[src/rtl/accumulator_64b_pp_pkg.sv]
// rtl/accumulator_64b_pp_pkg.sv - shared state type and default widths for the group accumulator
package accumulator_pkg;

  localparam int DefDw = 64;
  localparam int DefGw = 16;
  localparam int DefLw = 8;

  typedef enum logic [1:0] {
    IDLE = 2'd0,
    ACC  = 2'd1,
    HOLD = 2'd2
  } accState_t;

endpackage

[src/rtl/accumulator_64b_pp_if.sv]
// rtl/accumulator_64b_pp_if.sv - product-in / group-sum-out handshake bundle
interface accumulator_64b_pp_if
  import accumulator_pkg::*;
#(
  parameter int DW = DefDw,
  parameter int GW = DefGw,
  parameter int LW = DefLw
);
  logic               iValid;
  logic [DW-1:0]      iData;
  logic [LW-1:0]      iLen;
  logic               iReady;
  logic               oReady;
  logic               oValid;
  logic [DW+GW-1:0]   oData;
  logic               oOvf;

  modport slave (
    input  iValid, iData, iLen, iReady,
    output oReady, oValid, oData, oOvf
  );

  modport master (
    output iValid, iData, iLen, iReady,
    input  oReady, oValid, oData, oOvf
  );
endinterface

[src/rtl/accumulator_64b_pp_adder_sat.sv]
// rtl/accumulator_64b_pp_adder_sat.sv - unsigned DW+GW adder; ACCUMULATOR_SAT_EN clamps on carry-out
module adder_sat
  import accumulator_pkg::*;
#(
  parameter int DW = DefDw,
  parameter int GW = DefGw
) (
  input  logic [DW+GW-1:0] iA,
  input  logic [DW-1:0]    iB,
  output logic [DW+GW-1:0] oSum,
  output logic             oOvf
);
  localparam int W = DW + GW;

  logic [W-1:0] bExt;
  assign bExt = W'(iB);

`ifdef ACCUMULATOR_SAT_EN
  logic [W:0] wide;
  assign wide = {1'b0, iA} + {1'b0, bExt};
  assign oOvf = wide[W];
  // An all-ones accumulator overflows again on any non-zero addend, so saturation sticks.
  assign oSum = wide[W] ? {W{1'b1}} : wide[W-1:0];
`else
  assign oSum = iA + bExt;
  assign oOvf = 1'b0;
`endif
endmodule

[src/rtl/accumulator_64b_pp.sv]
// rtl/accumulator_64b_pp.sv - groups iLen products into one sum; ACCUMULATOR_SAT_EN enables saturation
module accumulator_64b_pp
  import accumulator_pkg::*;
#(
  parameter int DW = DefDw,
  parameter int GW = DefGw,
  parameter int LW = DefLw
) (
  input  logic                 iClk,
  input  logic                 iRst,
  input  logic                 iEn,
  input  logic                 iClr,
  accumulator_64b_pp_if.slave  bus
);
  localparam int W = DW + GW;

  accState_t     state, stateNext;
  logic [W-1:0]  acc, accNext, addSum;
  logic [LW-1:0] cnt, cntNext, len, lenNext, lenFirst;
  logic          ovf, ovfNext, addOvf, beat;

  adder_sat #(.DW(DW), .GW(GW)) uAdd (
    .iA   (acc),
    .iB   (bus.iData),
    .oSum (addSum),
    .oOvf (addOvf)
  );

  assign bus.oReady = (state != HOLD);
  assign bus.oValid = (state == HOLD);
  assign bus.oData  = acc;
  assign bus.oOvf   = ovf;

  assign beat     = bus.iValid && bus.oReady && iEn && !iClr;
  assign lenFirst = (bus.iLen == '0) ? LW'(1) : bus.iLen;

  always_ff @(posedge iClk or posedge iRst) begin
    if (iRst) begin
      state <= IDLE;
      acc   <= '0;
      cnt   <= '0;
      len   <= '0;
      ovf   <= 1'b0;
    end else begin
      state <= stateNext;
      acc   <= accNext;
      cnt   <= cntNext;
      len   <= lenNext;
      ovf   <= ovfNext;
    end
  end

  always_comb begin
    stateNext = state;
    accNext   = acc;
    cntNext   = cnt;
    lenNext   = len;
    ovfNext   = ovf;
    if (iClr) begin
      stateNext = IDLE;
      accNext   = '0;
      cntNext   = '0;
      lenNext   = '0;
      ovfNext   = 1'b0;
    end else if (iEn) begin
      unique case (state)
        IDLE: begin
          if (beat) begin
            accNext   = W'(bus.iData);
            cntNext   = LW'(1);
            lenNext   = lenFirst;
            ovfNext   = 1'b0;
            stateNext = (lenFirst == LW'(1)) ? HOLD : ACC;
          end
        end
        ACC: begin
          if (beat) begin
            accNext = addSum;
            cntNext = cnt + LW'(1);
            ovfNext = ovf | addOvf;
            if (cnt + LW'(1) == len) stateNext = HOLD;
          end
        end
        HOLD: begin
          // Result is held until downstream takes it; the freed cycle is the group bubble.
          if (bus.iReady) begin
            stateNext = IDLE;
            ovfNext   = 1'b0;
          end
        end
        default: stateNext = IDLE;
      endcase
    end
  end
endmodule

[src/flat_wrapper.sv]
// flat-port wrapper written by rule: the top's interface ports become plain ports
module accumulator_64b_pp_flat import accumulator_pkg::*;
#(
  parameter int DW = DefDw,
  parameter int GW = DefGw,
  parameter int LW = DefLw
)
  (iClk, iRst, iEn, iClr, bus_iValid, bus_iData, bus_iLen, bus_iReady, bus_oReady, bus_oValid, bus_oData, bus_oOvf);
  accumulator_64b_pp_if #(.DW(DW), .GW(GW), .LW(LW)) bus_i ();
  input  logic iClk;
  input  logic iRst;
  input  logic iEn;
  input  logic iClr;
  input wire logic [$bits(bus_i.iValid)-1:0] bus_iValid;
  input wire logic [$bits(bus_i.iData)-1:0] bus_iData;
  input wire logic [$bits(bus_i.iLen)-1:0] bus_iLen;
  input wire logic [$bits(bus_i.iReady)-1:0] bus_iReady;
  output wire logic [$bits(bus_i.oReady)-1:0] bus_oReady;
  output wire logic [$bits(bus_i.oValid)-1:0] bus_oValid;
  output wire logic [$bits(bus_i.oData)-1:0] bus_oData;
  output wire logic [$bits(bus_i.oOvf)-1:0] bus_oOvf;
  assign bus_i.iValid = bus_iValid;
  assign bus_i.iData = bus_iData;
  assign bus_i.iLen = bus_iLen;
  assign bus_i.iReady = bus_iReady;
  assign bus_oReady = bus_i.oReady;
  assign bus_oValid = bus_i.oValid;
  assign bus_oData = bus_i.oData;
  assign bus_oOvf = bus_i.oOvf;
  accumulator_64b_pp #(.DW(DW), .GW(GW), .LW(LW)) u_core (.iClk(iClk), .iRst(iRst), .iEn(iEn), .iClr(iClr), .bus(bus_i));
endmodule
[config.mk]
export PLATFORM = ihp-sg13g2
export DESIGN_NAME = accumulator_64b_pp_flat
export DESIGN_NICKNAME = d
export VERILOG_FILES = /design/src/rtl/accumulator_64b_pp_pkg.sv /design/src/rtl/accumulator_64b_pp_if.sv /design/src/rtl/accumulator_64b_pp_adder_sat.sv /design/src/rtl/accumulator_64b_pp.sv /design/src/flat_wrapper.sv
export SDC_FILE = /design/constraint.sdc
export NUM_CORES = 1
export LEC_CHECK = 0
export BUFFER_PORTS_ARGS = -buffer_cell sg13g2_buf_2
export CELL_PAD_IN_SITES_DETAIL_PLACEMENT = 2
export CELL_PAD_IN_SITES_GLOBAL_PLACEMENT = 2
export CORE_MARGIN = 25
export CORE_UTILIZATION = 36
export CTS_CLUSTER_SIZE = 4
export DETAILED_ROUTE_END_ITERATION = 10
export PLACE_DENSITY_LB_ADDON = 0.1
export SETUP_SLACK_MARGIN = 0.1
export SKIP_LAST_GASP = 1
export SYNTH_ARGS = -nofsm -noshare
export SYNTH_HDL_FRONTEND = slang
export SYNTH_HIERARCHICAL = 1
export SYNTH_SLANG_ARGS = --single-unit
[constraint.sdc]
create_clock -name iClk -period 2.9 [get_ports iClk]
set_clock_uncertainty 0.2 [all_clocks]
set_input_delay 0.145 -clock iClk [delete_from_list [all_inputs] [get_ports iClk]]
set_output_delay 0.145 -clock iClk [all_outputs]
set_load 0.005 [all_outputs]
==> impl_results.md, run 1 <==
- Post-DRT Antenna Nets: 0
- Power per standard cell area: 288 nW/um2
- Main combinational cell family by area after synthesis: compound AO/OA/AOI/OAI gates
- R2r startpoint: u_core/bus.oData[29]$_DFFE_PP0P_
- DR WL Metal4: 632 um
- Mapped cell area: 16,500 um2
- Initial DRC count: 605
- F_max: about 370 MHz
- Setup TNS: 0 ns
- Max transition margin: 0.819
- CTS tree: built
- Kind of critical path: input port to register
- Sw frac: 0.331
- Vias: around 10,000
- Post-Place Cell Area: 17,900 um2
- IO Port Bufs: 160
- Routed length on Metal3: roughly 21 mm
- CTS sink cnt: 99
- Final Max Slew Viols: 0
- Pins over their fanout limit: 1
- Core area: about 45,000 um2
- Drc violations: 0
- Leading area contributor after synthesis: dfrbpq_1
- Post-synthesis cell type count: 36
- Die height: around 260 um
- Hold Slack: between 0.03 and 0.04 ns
- Rows: 56
- TritonCTS buffer count: 17
- Later-pin clock latency in the skew report: 0.30 ns
- Clk pwr share: 0.228
- Tmin final: 2.72 ns
- Post-DP HPWL: ~38 mm
- FILL cells: 3,097
- Status: finished, violations left
- Mapped Cells: 1,293
- Ports: between 150 and 200
- Share of the synthesized area in the top cell type: 0.295
- Initial antenna violation count: 0
- Post-synthesis compound-gate area fraction: 0.249
- Leak: around 1.6 uW
- Placed Cells: between 1,000 and 1,500
- Final setup margin: roughly 0.18 ns
- Die area: between 60,000 and 70,000 um2
- Share of layout cells above drive strength 1: 0.137
- Share of power burned in registers: 0.407
- XOR/XNOR share of the synthesized area: 0.129
- Prevailing post-synth register cell: dfrbpq_1
- Seq/Total Area, Yosys: 0.295
- Vias per cell: 6.34
- Area Overhead vs Synth: 23.1%
- Worst Path Required: approximately 2.9 ns
- Multiplexer share of the synthesized area: 0.00552
- Wire length on Metal2: around 28 mm
- DRT Pass-1 Iters: 5
- Fin. Hold Viols: 0
- Logic pwr share: 0.365
- Ranking of synthesized cells by area: dfrbpq_1 (29%), o21ai_1 (8.9%), xnor2_1 (8.2%)
- Design internal power: about 4000 uW
- Failing checks: max-fanout violations
- Reg2Reg Depth: 15
- Commonest cells after routing, fill and taps aside: buf_2 (166), o21ai_1 (162), nand2_1 (143)
- # Taps: 0
- Crit Path Max Fanout: 6
- Root Buffer Master: buf_8
- Final Cycle Share: 0.940
- FF-to-FF setup slack: around 0.20 ns
- Clock slew at reported path FFs: 0.03 ns
- Gpl congestion: between 0.5 and 0.6
- Sw power: ~1900 uW
- Initial core utilization: 0.365
- R2R Path End: u_core/bus.oData[57]$_DFFE_PP0P_
- Synth Net Count: around 1,400
- Crit path from: bus_iData[20]
- Fin nets: 1,658
- Worst hold path type: input port to async pin
- Most common cell after layout, fill and taps aside: buf_2
- Simple-gate share of the synthesized area: 0.245
- Slew @ Worst Pin: approximately 0.45 ns
- Drt total wl: roughly 50 mm
- CP Capture Type: register
- Final Cell Area: 20,300 um2
- Die extent in x: roughly 260 um
- Unrepaired setup endpoints after global routing: yes
- Max-Cap Viols: 0
- VDD IR-drop max: roughly 12 mV
- CP arrival: 2.71 ns
- Vias in the first global route: 10,700
- Fin cells: around 1,600
- Seq cells post-synth: just under 100
- End of the critical path: u_core/bus.oData[57]$_DFFE_PP0P_
- Grt ovf: 0
- Setup WS pre-CTS: 0.0271 ns
- Final setup fails: 0
- Largest net degree at the start of global routing: 17
- First-pass GRT wire length: 75.4 mm
- CTS max path bufs: 2
- Drt wl/cell: roughly 31 um
- Ant. Diodes: 0
- H-Tree Depth: 4
- Synth Area per Inst: 12.7 um2
- Startpoint Class: input port
- YS warnings: 5
- Total GRT Usage: 0.0919
## stage by stage
step	power (uW)	util
finish	5840	0.449
global route	6210	0.449
CTS	5800	0.441
detailed placement	4370	0.396
global placement	4310	0.396
floorplan	3690	-
## critical path, stage by stage
cell and delay [ns]:
dlygate4sd3_1 0.37, buf_2 0.11, a21oi_1 0.11, a22oi_1 0.12, a221oi_1 0.19, o21ai_1 0.11
a221oi_1 0.19, nand3_1 0.29, a221oi_1 0.27, o21ai_1 0.11, buf_2 0.11, a21o_1 0.14
o21ai_1 0.10, nand2_1 0.09, xnor2_1 0.11, a22oi_1 0.09, o21ai_1 0.07
## sequential cells by signal (all words and copies together) (netlist names)
name	cells
u_core/bus.oData	80
u_core/bus.oOvf	1
u_core/cnt	8
u_core/len	8
u_core/state	2
## worst min path at each step
stage | from | to | slack, ns | cells after the start
5_1_grt | bus_iData[1] | u_core/bus.oData[1]$_DFFE_PP0P_ | 0.02 | 3
4_1_cts | bus_iData[1] | u_core/bus.oData[1]$_DFFE_PP0P_ | 0.006 | 3
6_report | iRst | u_core/bus.oData[23]$_DFFE_PP0P_ | 0.04 | 2
2_1_floorplan | bus_iLen[1] | u_core/len[1]$_DFFE_PP0P_ | 0.06 | 2
3_5_place_dp | u_core/bus.oData[39]$_DFFE_PP0P_ | u_core/bus.oData[39]$_DFFE_PP0P_ | 0.08 | 2
3_3_place_gp | u_core/bus.oData[39]$_DFFE_PP0P_ | u_core/bus.oData[39]$_DFFE_PP0P_ | 0.07 | 2
## power groups by stage
stage | clock, uW | sequential, uW | combinational [uW]
6_report | 1330 | 2380 | 2130
5_1_grt | 1430 | 2410 | 2370
3_5_place_dp | 0 | 2390 | 1970
3_3_place_gp | 0 | 2380 | 1930
4_1_cts | 1370 | 2380 | 2060
2_1_floorplan | 0 | 2310 | 1380
## cells in the mapped netlist, types with 2 or more instances
cell type and number:
buf_8 2, nand2b_1 20, or4_1 4, nor2_1 75, and2_1 26, nand4_1 15
nand3b_1 10, and3_1 13, buf_2 11, buf_4 3, o21ai_1 162, nand3_1 40
xnor2_1 93, or3_1 8, and4_1 5, a21oi_1 70, nor3_2 2, nor4_1 9
nor2b_1 23, a22oi_1 111, a21o_1 27, nor4_2 3, nor3_1 34, a21oi_2 2
buf_1 85, xor2_1 53, or2_1 28, inv_1 80, nand2_1 143, a221oi_1 28
mux2_1 5, dfrbpq_1 99
## what timing repair did
action / CTS / global route
pin swaps: 3 / 34
hold buffers: 71 / 0
setup buffers: 3 / 32
endpoints found under the hold margin: 70 / 0
resized for setup: 1 / 28
setup endpoints to repair: 8 / 29
## final cells by class
class	instances	area [um2]	share of cell area
clock buffers	17	749	0.0370
clock inverters	13	70.8	0.00349
inverters	81	443	0.0219
multi-input cells	1011	10400	0.515
flip-flops and latches	99	4860	0.240
tie cells	1	7.26	0.000358
repair buffers	369	3700	0.183
## cell families (layout without fill, tap and decap cells)
| logic type | count (synthesis) | after routing |
|---|---|---|
| buffers and inverters | 182 | 480 |
| AO/OA/AOI/OAI | 401 | 401 |
| XOR/XNOR | 146 | 146 |
| flip-flops | 99 | 99 |
| AND/OR/NAND/NOR | 459 | 459 |
| multiplexers | 5 | 5 |
| other | 1 | 1 |
## per-layer routing
metal / up-vias / track usage / part of all wire
Metal1: 5171 / - / -
Metal2: 4809 / 0.238 / 0.57
Metal3: 103 / 0.140 / 0.42
Metal4: 0 / 0 / 0.013
Metal5: - / 0 / 0
No activity file was read; power rests on OpenSTA's default activity.
==> inputs of run 2 (changes only) <==
--- a/config.mk
+++ b/config.mk
@@ -8,7 +8,6 @@
 export BUFFER_PORTS_ARGS = -buffer_cell sg13g2_buf_2
 export CELL_PAD_IN_SITES_DETAIL_PLACEMENT = 2
 export CELL_PAD_IN_SITES_GLOBAL_PLACEMENT = 2
-export CORE_MARGIN = 25
 export CORE_UTILIZATION = 36
 export CTS_CLUSTER_SIZE = 4
 export DETAILED_ROUTE_END_ITERATION = 10
==> run 2 against run 1 <==
Compared with the run above: clock-buffer cell count unchanged; non-clock buffer count rose by 4; setup slack improved by 0.046 ns; the run still ends with max-fanout violations unresolved; sequential share of layout area hardly changed; largest power group unchanged.
==> impl_results.md, run 2 (synthesis results as in run 1) <==
- Status: finished, violations left
- Vias: roughly 10,000
- Die extent in x: 249 um
- Later-pin clock latency in the skew report: roughly 0.31 ns
- F_max: approximately 370 MHz
- Power per standard cell area: 288 nW/um2
- Drt wl/cell: about 30 um
- Leak: between 1.5 and 2 uW
- Initial core utilization: 0.365
- Max transition margin: 0.826
- Pins over their fanout limit: 1
- Ant. Diodes: 0
- Fin nets: 1,662
- Final setup fails: 0
- Gpl congestion: 0.519
- H-Tree Depth: 4
- Drc violations: 0
- Tmin final: 2.68 ns
- Multi-input gate area: between 10,000 and 15,000 um2
- Max reg flops: 80
- Fin. Hold Viols: 0
- Drt total wl: roughly 48 mm
- CP Capture Type: register
- Register area: between 4000 and 5000 um2
- IO Port Bufs: 160
- FILL cells: about 3,100
- TritonCTS buffer count: 17
- CTS sink cnt: 99
- Most common cell after layout, fill and taps aside: buf_2
- Failing checks: max-fanout violations
- Final Max Slew Viols: 0
- # Taps: 0
- Placed Cells: around 1,500
- Ports: approximately 160
- Initial antenna violation count: 0
- Grt ovf: 0
- Core area: between 40,000 and 50,000 um2
- Setup TNS: 0 ns
- Share of layout cells above drive strength 1: 0.130
- Vias per cell: roughly 6.3
- Total GRT Usage: 0.102
- Post-DP HPWL: between 30 and 40 mm
- FF-to-FF setup slack: approximately 0.28 ns
- Kind of critical path: input port to register
- Unrepaired setup endpoints after global routing: yes
- Rows: between 50 and 60
- DRT Pass-1 Iters: 4
- Area Overhead vs Synth: 22.8%
- Vias in the first global route: around 11,000
- Startpoint Class: input port
- First-pass GRT wire length: 74.7 mm
- Max-Cap Viols: 0
- Root Buffer Master: buf_8
- Die height: roughly 250 um
- CP arrival: between 2 and 3 ns
- Worst hold path type: input port to async pin
- Clock slew at reported path FFs: 0.03 ns
- Slew @ Worst Pin: approximately 0.44 ns
- Crit Path Max Fanout: 6
- CTS max path bufs: 2
- Commonest cells after routing, fill and taps aside: buf_2 (168), o21ai_1 (162), nand2_1 (143)
- Initial DRC count: about 510
- CTS tree: built
- Die area: between 60,000 and 70,000 um2
- Final Cycle Share: 0.924
- Post-DRT Antenna Nets: 0
- Worst Path Required: around 2.9 ns
- Largest net degree at the start of global routing: 17
- VDD IR-drop max: about 5.5 mV
- Fin cells: between 1,500 and 2,000
run 2: cell count changes in the layout (fill, tap and decap cells not counted):
cell,before,now
nor3_1,33,34
nor3_2,3,2
buf_8,4,1
dlygate4sd2_1,2,0
buf_1,125,131
dfrbpq_1,92,96
a21oi_1,66,70
dlygate4sd3_1,69,70
a21oi_2,6,2
buf_2,166,168
dfrbpq_2,7,3
run 2: path summary, 6_finish.rpt:
| kind | start | end | depth (start not counted) |
|---|---|---|---|
| setup / recovery | bus_iData[0] | u_core/bus.oData[63]$_DFFE_PP0P_ | 17 |
| hold / removal | iRst | u_core/bus.oData[8]$_DFFE_PP0P_ | 2 |
| setup reg to reg | u_core/bus.oData[5]$_DFFE_PP0P_ | u_core/bus.oData[63]$_DFFE_PP0P_ | 15 |
| hold reg to reg | u_core/len[0]$_DFFE_PP0P_ | u_core/len[0]$_DFFE_PP0P_ | 2 |
| max in group asynchronous | iRst | u_core/cnt[2]$_DFFE_PP0P_ | 5 |
| min in group iClk | bus_iData[47] | u_core/bus.oData[47]$_DFFE_PP0P_ | 4 |
run 2: worst max-delay path, stage by stage:
cell and delay (ns):
dlygate4sd3_1 0.37, buf_2 0.12, a22oi_1 0.12, o21ai_1 0.12, nand3_1 0.12, a221oi_1 0.20, o21ai_1 0.16, o21ai_1 0.18
buf_1 0.11, nand3_1 0.11, o21ai_1 0.18, a221oi_1 0.15, or3_1 0.18, a21oi_1 0.10, xnor2_1 0.11, a22oi_1 0.08
o21ai_1 0.09
run 2: timing repair:
| action | 4_1_cts | 5_1_grt |
|---|---|---|
| endpoints found under the setup margin | 3 | 28 |
| gates cloned | 0 | 0 |
| resized for setup | 0 | 12 |
| pin swaps | 2 | 23 |
| endpoints found under the hold margin | 69 | 0 |
| setup buffers | 2 | 28 |
| hold buffers | 70 | 0 |
run 2: cell type report:
| class | count | area share |
|---|---|---|
| clock buffers | 17 | 0.0371 |
| clock inverters | 13 | 0.00350 |
| inverters | 81 | 0.0219 |
| multi-input cells | 1011 | 0.515 |
| flip-flops and latches | 99 | 0.240 |
| tie cells | 1 | 0.000359 |
| repair buffers | 373 | 0.182 |
run 2: per-stage QoR:
step                worst slack, ns  total power [uW]   util  hold slack [ns]  cell area (um2)
global route                 0.0523              6180  0.448           0.0344            20200
floorplan                     0.588              3690      -           0.0558            16500
global placement              0.114              4310  0.397           0.0977            17900
finish                        0.221              5820  0.448           0.0241            20200
CTS                           0.102              5790  0.441           0.0130            19900
detailed placement           0.0650              4370  0.397            0.109            17900
run 2: routing by layer:
layer,vias to the layer above,track usage,routed length (um),share of wire
Metal5,-,0,0,0
Metal4,0,0.00148,766,0.016
Metal3,111,0.155,20400,0.42
Metal2,4701,0.261,26800,0.56
Metal1,5186,-,-,-
run 2: power breakdown:
part           internal, uW  total (uW)  switching [uW]
logic                   918        2130            1220
registers              2150        2360             210
clock network           841        1320             477
==> inputs of run 3 (changes only) <==
--- a/config.mk
+++ b/config.mk
@@ -6,12 +6,10 @@
 export NUM_CORES = 1
 export LEC_CHECK = 0
 export BUFFER_PORTS_ARGS = -buffer_cell sg13g2_buf_2
-export CELL_PAD_IN_SITES_DETAIL_PLACEMENT = 2
-export CELL_PAD_IN_SITES_GLOBAL_PLACEMENT = 2
-export CORE_UTILIZATION = 36
+export CORE_UTILIZATION = 55
 export CTS_CLUSTER_SIZE = 4
 export DETAILED_ROUTE_END_ITERATION = 10
-export PLACE_DENSITY_LB_ADDON = 0.1
+export PLACE_DENSITY = 0.78
 export SETUP_SLACK_MARGIN = 0.1
 export SKIP_LAST_GASP = 1
 export SYNTH_ARGS = -nofsm -noshare
==> constraint.sdc (replaced) <==
create_clock -name iClk -period 2.6 [get_ports iClk]
set_clock_uncertainty 0.2 [all_clocks]
set_input_delay 0.13 -clock iClk [delete_from_list [all_inputs] [get_ports iClk]]
set_output_delay 0.13 -clock iClk [all_outputs]
set_load 0.005 [all_outputs]
==> run 3 against run 2 <==
Compared with the run above: the flow still finishes with violations (max-fanout violations); die area is 30% lower; register-to-register slack worse by 0.22 ns; non-clock buffer count is 83 higher; total power is 13% higher; cell area is 4.4% higher; flip-flop and latch count stayed put; clock-buffer cell count stayed put; critical path type unchanged; largest power group unchanged.
==> impl_results.md, run 3 (synthesis results as in run 1) <==
- Reg2Reg Depth: 17
- Fin. Hold Viols: 0
- Multi-input gate area: around 11,000 um2
- Area Overhead vs Synth: 28.1%
- Overall power: roughly 6600 uW
- Drt wl/cell: around 24 um
- TritonCTS buffer count: 17
- Core area: a little under 30,000 um2
- CTS tree: built
- Post-DP HPWL: just under 30 mm
- Max-Cap Viols: 0
- Max reg flops: 80
- F_max: ~390 MHz
- Drc violations: 0
- End of the critical path: u_core/bus.oData[57]$_DFFE_PP0P_
- Initial core utilization: 0.561
- Crit Path Max Fanout: 5
- Fin nets: between 1,500 and 2,000
- Ports: 161
- Pins over their fanout limit: 1
- Util after Layout: 0.719
- First-pass GRT wire length: 62.2 mm
- Final Max Slew Viols: 0
- Rows: 45
- Kind of critical path: input port to register
- VDD IR-drop max: roughly 7.5 mV
- Gpl congestion: between 0.5 and 0.6
- H-Tree Depth: 4
- Worst hold path type: input port to register
- Die height: 208 um
- Ant. Diodes: 0
- Crit path max-delay cell type: dlygate4sd3_1
- Post-DRT Antenna Nets: 0
- Routed length on Metal3: between 15 and 20 mm
- Max transition margin: 0.866
- Worst Path Required: 2.58 ns
- Tmin final: ~2.5 ns
- Failing checks: max-fanout violations
- Hold Slack: 0.0220 ns
- Grt ovf: 0
- Die extent in x: roughly 210 um
- Final setup fails: 0
- Most common cell after layout, fill and taps aside: buf_1
- Initial DRC count: 840
- CP arrival: roughly 2.5 ns
- Cell Chain, Critical Path: dlygate4sd3_1 -> buf_4 -> a21o_1 -> a221oi_1 -> nand3b_1 -> nand4_1 -> a221oi_1 -> nand3_1 -> a221oi_1 -> buf_2 -> o21ai_1 -> a21o_1 -> o21ai_1 -> nand2_1 -> xnor2_1 -> a22oi_1 -> o21ai_1
- Leak: approximately 0.66 uW
- Slew @ Worst Pin: approximately 0.34 ns
- CP max stage delay: 0.37 ns
- FILL cells: around 1,400
- Die area: between 40,000 and 50,000 um2
- Root Buffer Master: buf_8
- Status: finished, violations left
- Vias: 10,800
- Vias per cell: around 6.4
- Register area: about 4900 um2
- CTS max path bufs: 2
- DR WL Metal4: roughly 2.7 mm
- Startpoint Class: input port
- Largest net degree at the start of global routing: 17
- Fin cells: 1,678
- Vias in the first global route: between 9,000 and 10,000
- Share of layout cells above drive strength 1: 0.160
- Worst path buffer plus inverter count: 3
- Unrepaired setup endpoints after global routing: yes
- # Taps: 0
- R2R Path End: u_core/bus.oData[57]$_DFFE_PP0P_
- Initial antenna violation count: 0
- CTS sink cnt: slightly below 100
- CP top delay family: compound AO/OA/AOI/OAI gates
- Final Cycle Share: 0.980
- Total GRT Usage: 0.120
- Crit path from: bus_iData[28]
- Placed Cells: roughly 1,500
- CP Capture Type: register
- Crit. path cell count: 17
- DRT Pass-1 Iters: 5
- Power per standard cell area: about 310 nW/um2
- FF-to-FF setup slack: 0.06 ns
- IO Port Bufs: 160
- Clock slew at reported path FFs: around 0.03 ns
- Drt total wl: ~40 mm
- Later-pin clock latency in the skew report: approximately 0.3 ns
- Commonest cells after routing, fill and taps aside: buf_1 (194), buf_2 (180), o21ai_1 (162)
- Wire length on Metal2: about 21 mm
- R2r startpoint: u_core/bus.oData[1]$_DFFE_PP0P_
[run 3: per-layer routing]
| metal | vias up | global-route usage | share of wire |
|---|---|---|---|
| Metal5 | - | 0 | 0 |
| Metal2 | 4939 | 0.309 | 0.52 |
| Metal1 | 5344 | - | - |
| Metal3 | 511 | 0.181 | 0.41 |
| Metal4 | 0 | 0.00205 | 0.065 |
[run 3: worst min path at each step]
stage	startpoint	end	slack, ns	cells past startpoint
floorplan	bus_iLen[1]	u_core/len[1]$_DFFE_PP0P_	0.04	2
global placement	u_core/bus.oOvf$_DFFE_PP0P_	u_core/bus.oOvf$_DFFE_PP0P_	0.09	2
detailed placement	u_core/bus.oOvf$_DFFE_PP0P_	u_core/bus.oOvf$_DFFE_PP0P_	0.1	2
CTS	bus_iData[17]	u_core/bus.oData[17]$_DFFE_PP0P_	0.0007	4
global route	bus_iData[47]	u_core/bus.oData[47]$_DFFE_PP0P_	0.03	4
finish	bus_iData[17]	u_core/bus.oData[17]$_DFFE_PP0P_	0.02	4
[run 3: final cells by class]
class | instances | share of cell area
Timing Repair Buffer | 456 | 0.207
Multi-Input combinational cell | 1011 | 0.501
Clock buffer | 17 | 0.0355
Inverter | 81 | 0.0211
Tie cell | 1 | 0.000344
Clock inverter | 13 | 0.00336
Sequential cell | 99 | 0.231
[run 3: through the flow]
step                setup slack [ns]  instance area (um2)  setup TNS [ns]
floorplan                      0.288                16500               0
global placement              0.0125                18200               0
detailed placement           -0.0185                18200         -0.0366
CTS                            0.102                20400               0
global route                 -0.0501                21100         -0.0998
finish                        0.0511                21100               0
[run 3: power breakdown]
group          total (uW)  switching (uW)  internal, uW
combinational        2520            1390          1130
clock                1430             493           937
sequential           2620             209          2410
total                6570            2090          4480
[run 3: timing repair]
action                                  4_1_cts  5_1_grt
hold buffers                                 74        0
cloned                                        0        0
gates resized for setup                       9       81
pin swaps                                     8       81
endpoints found under the setup margin       13       43
setup buffers                                14       61
endpoints found under the hold margin        70        0
[run 3: worst reg2reg max path, stage delays in order, from the launching register on]
cell	delay, ns
dfrbpq_2	0.19
buf_2	0.11
nand4_1	0.06
nand4_1	0.16
a221oi_1	0.16
o21ai_1	0.17
buf_1	0.10
nand4_1	0.05
nand3_1	0.17
a221oi_1	0.19
buf_2	0.14
o21ai_1	0.10
a21o_1	0.17
o21ai_1	0.09
nand2_1	0.08
xnor2_1	0.11
a22oi_1	0.10
o21ai_1	0.09
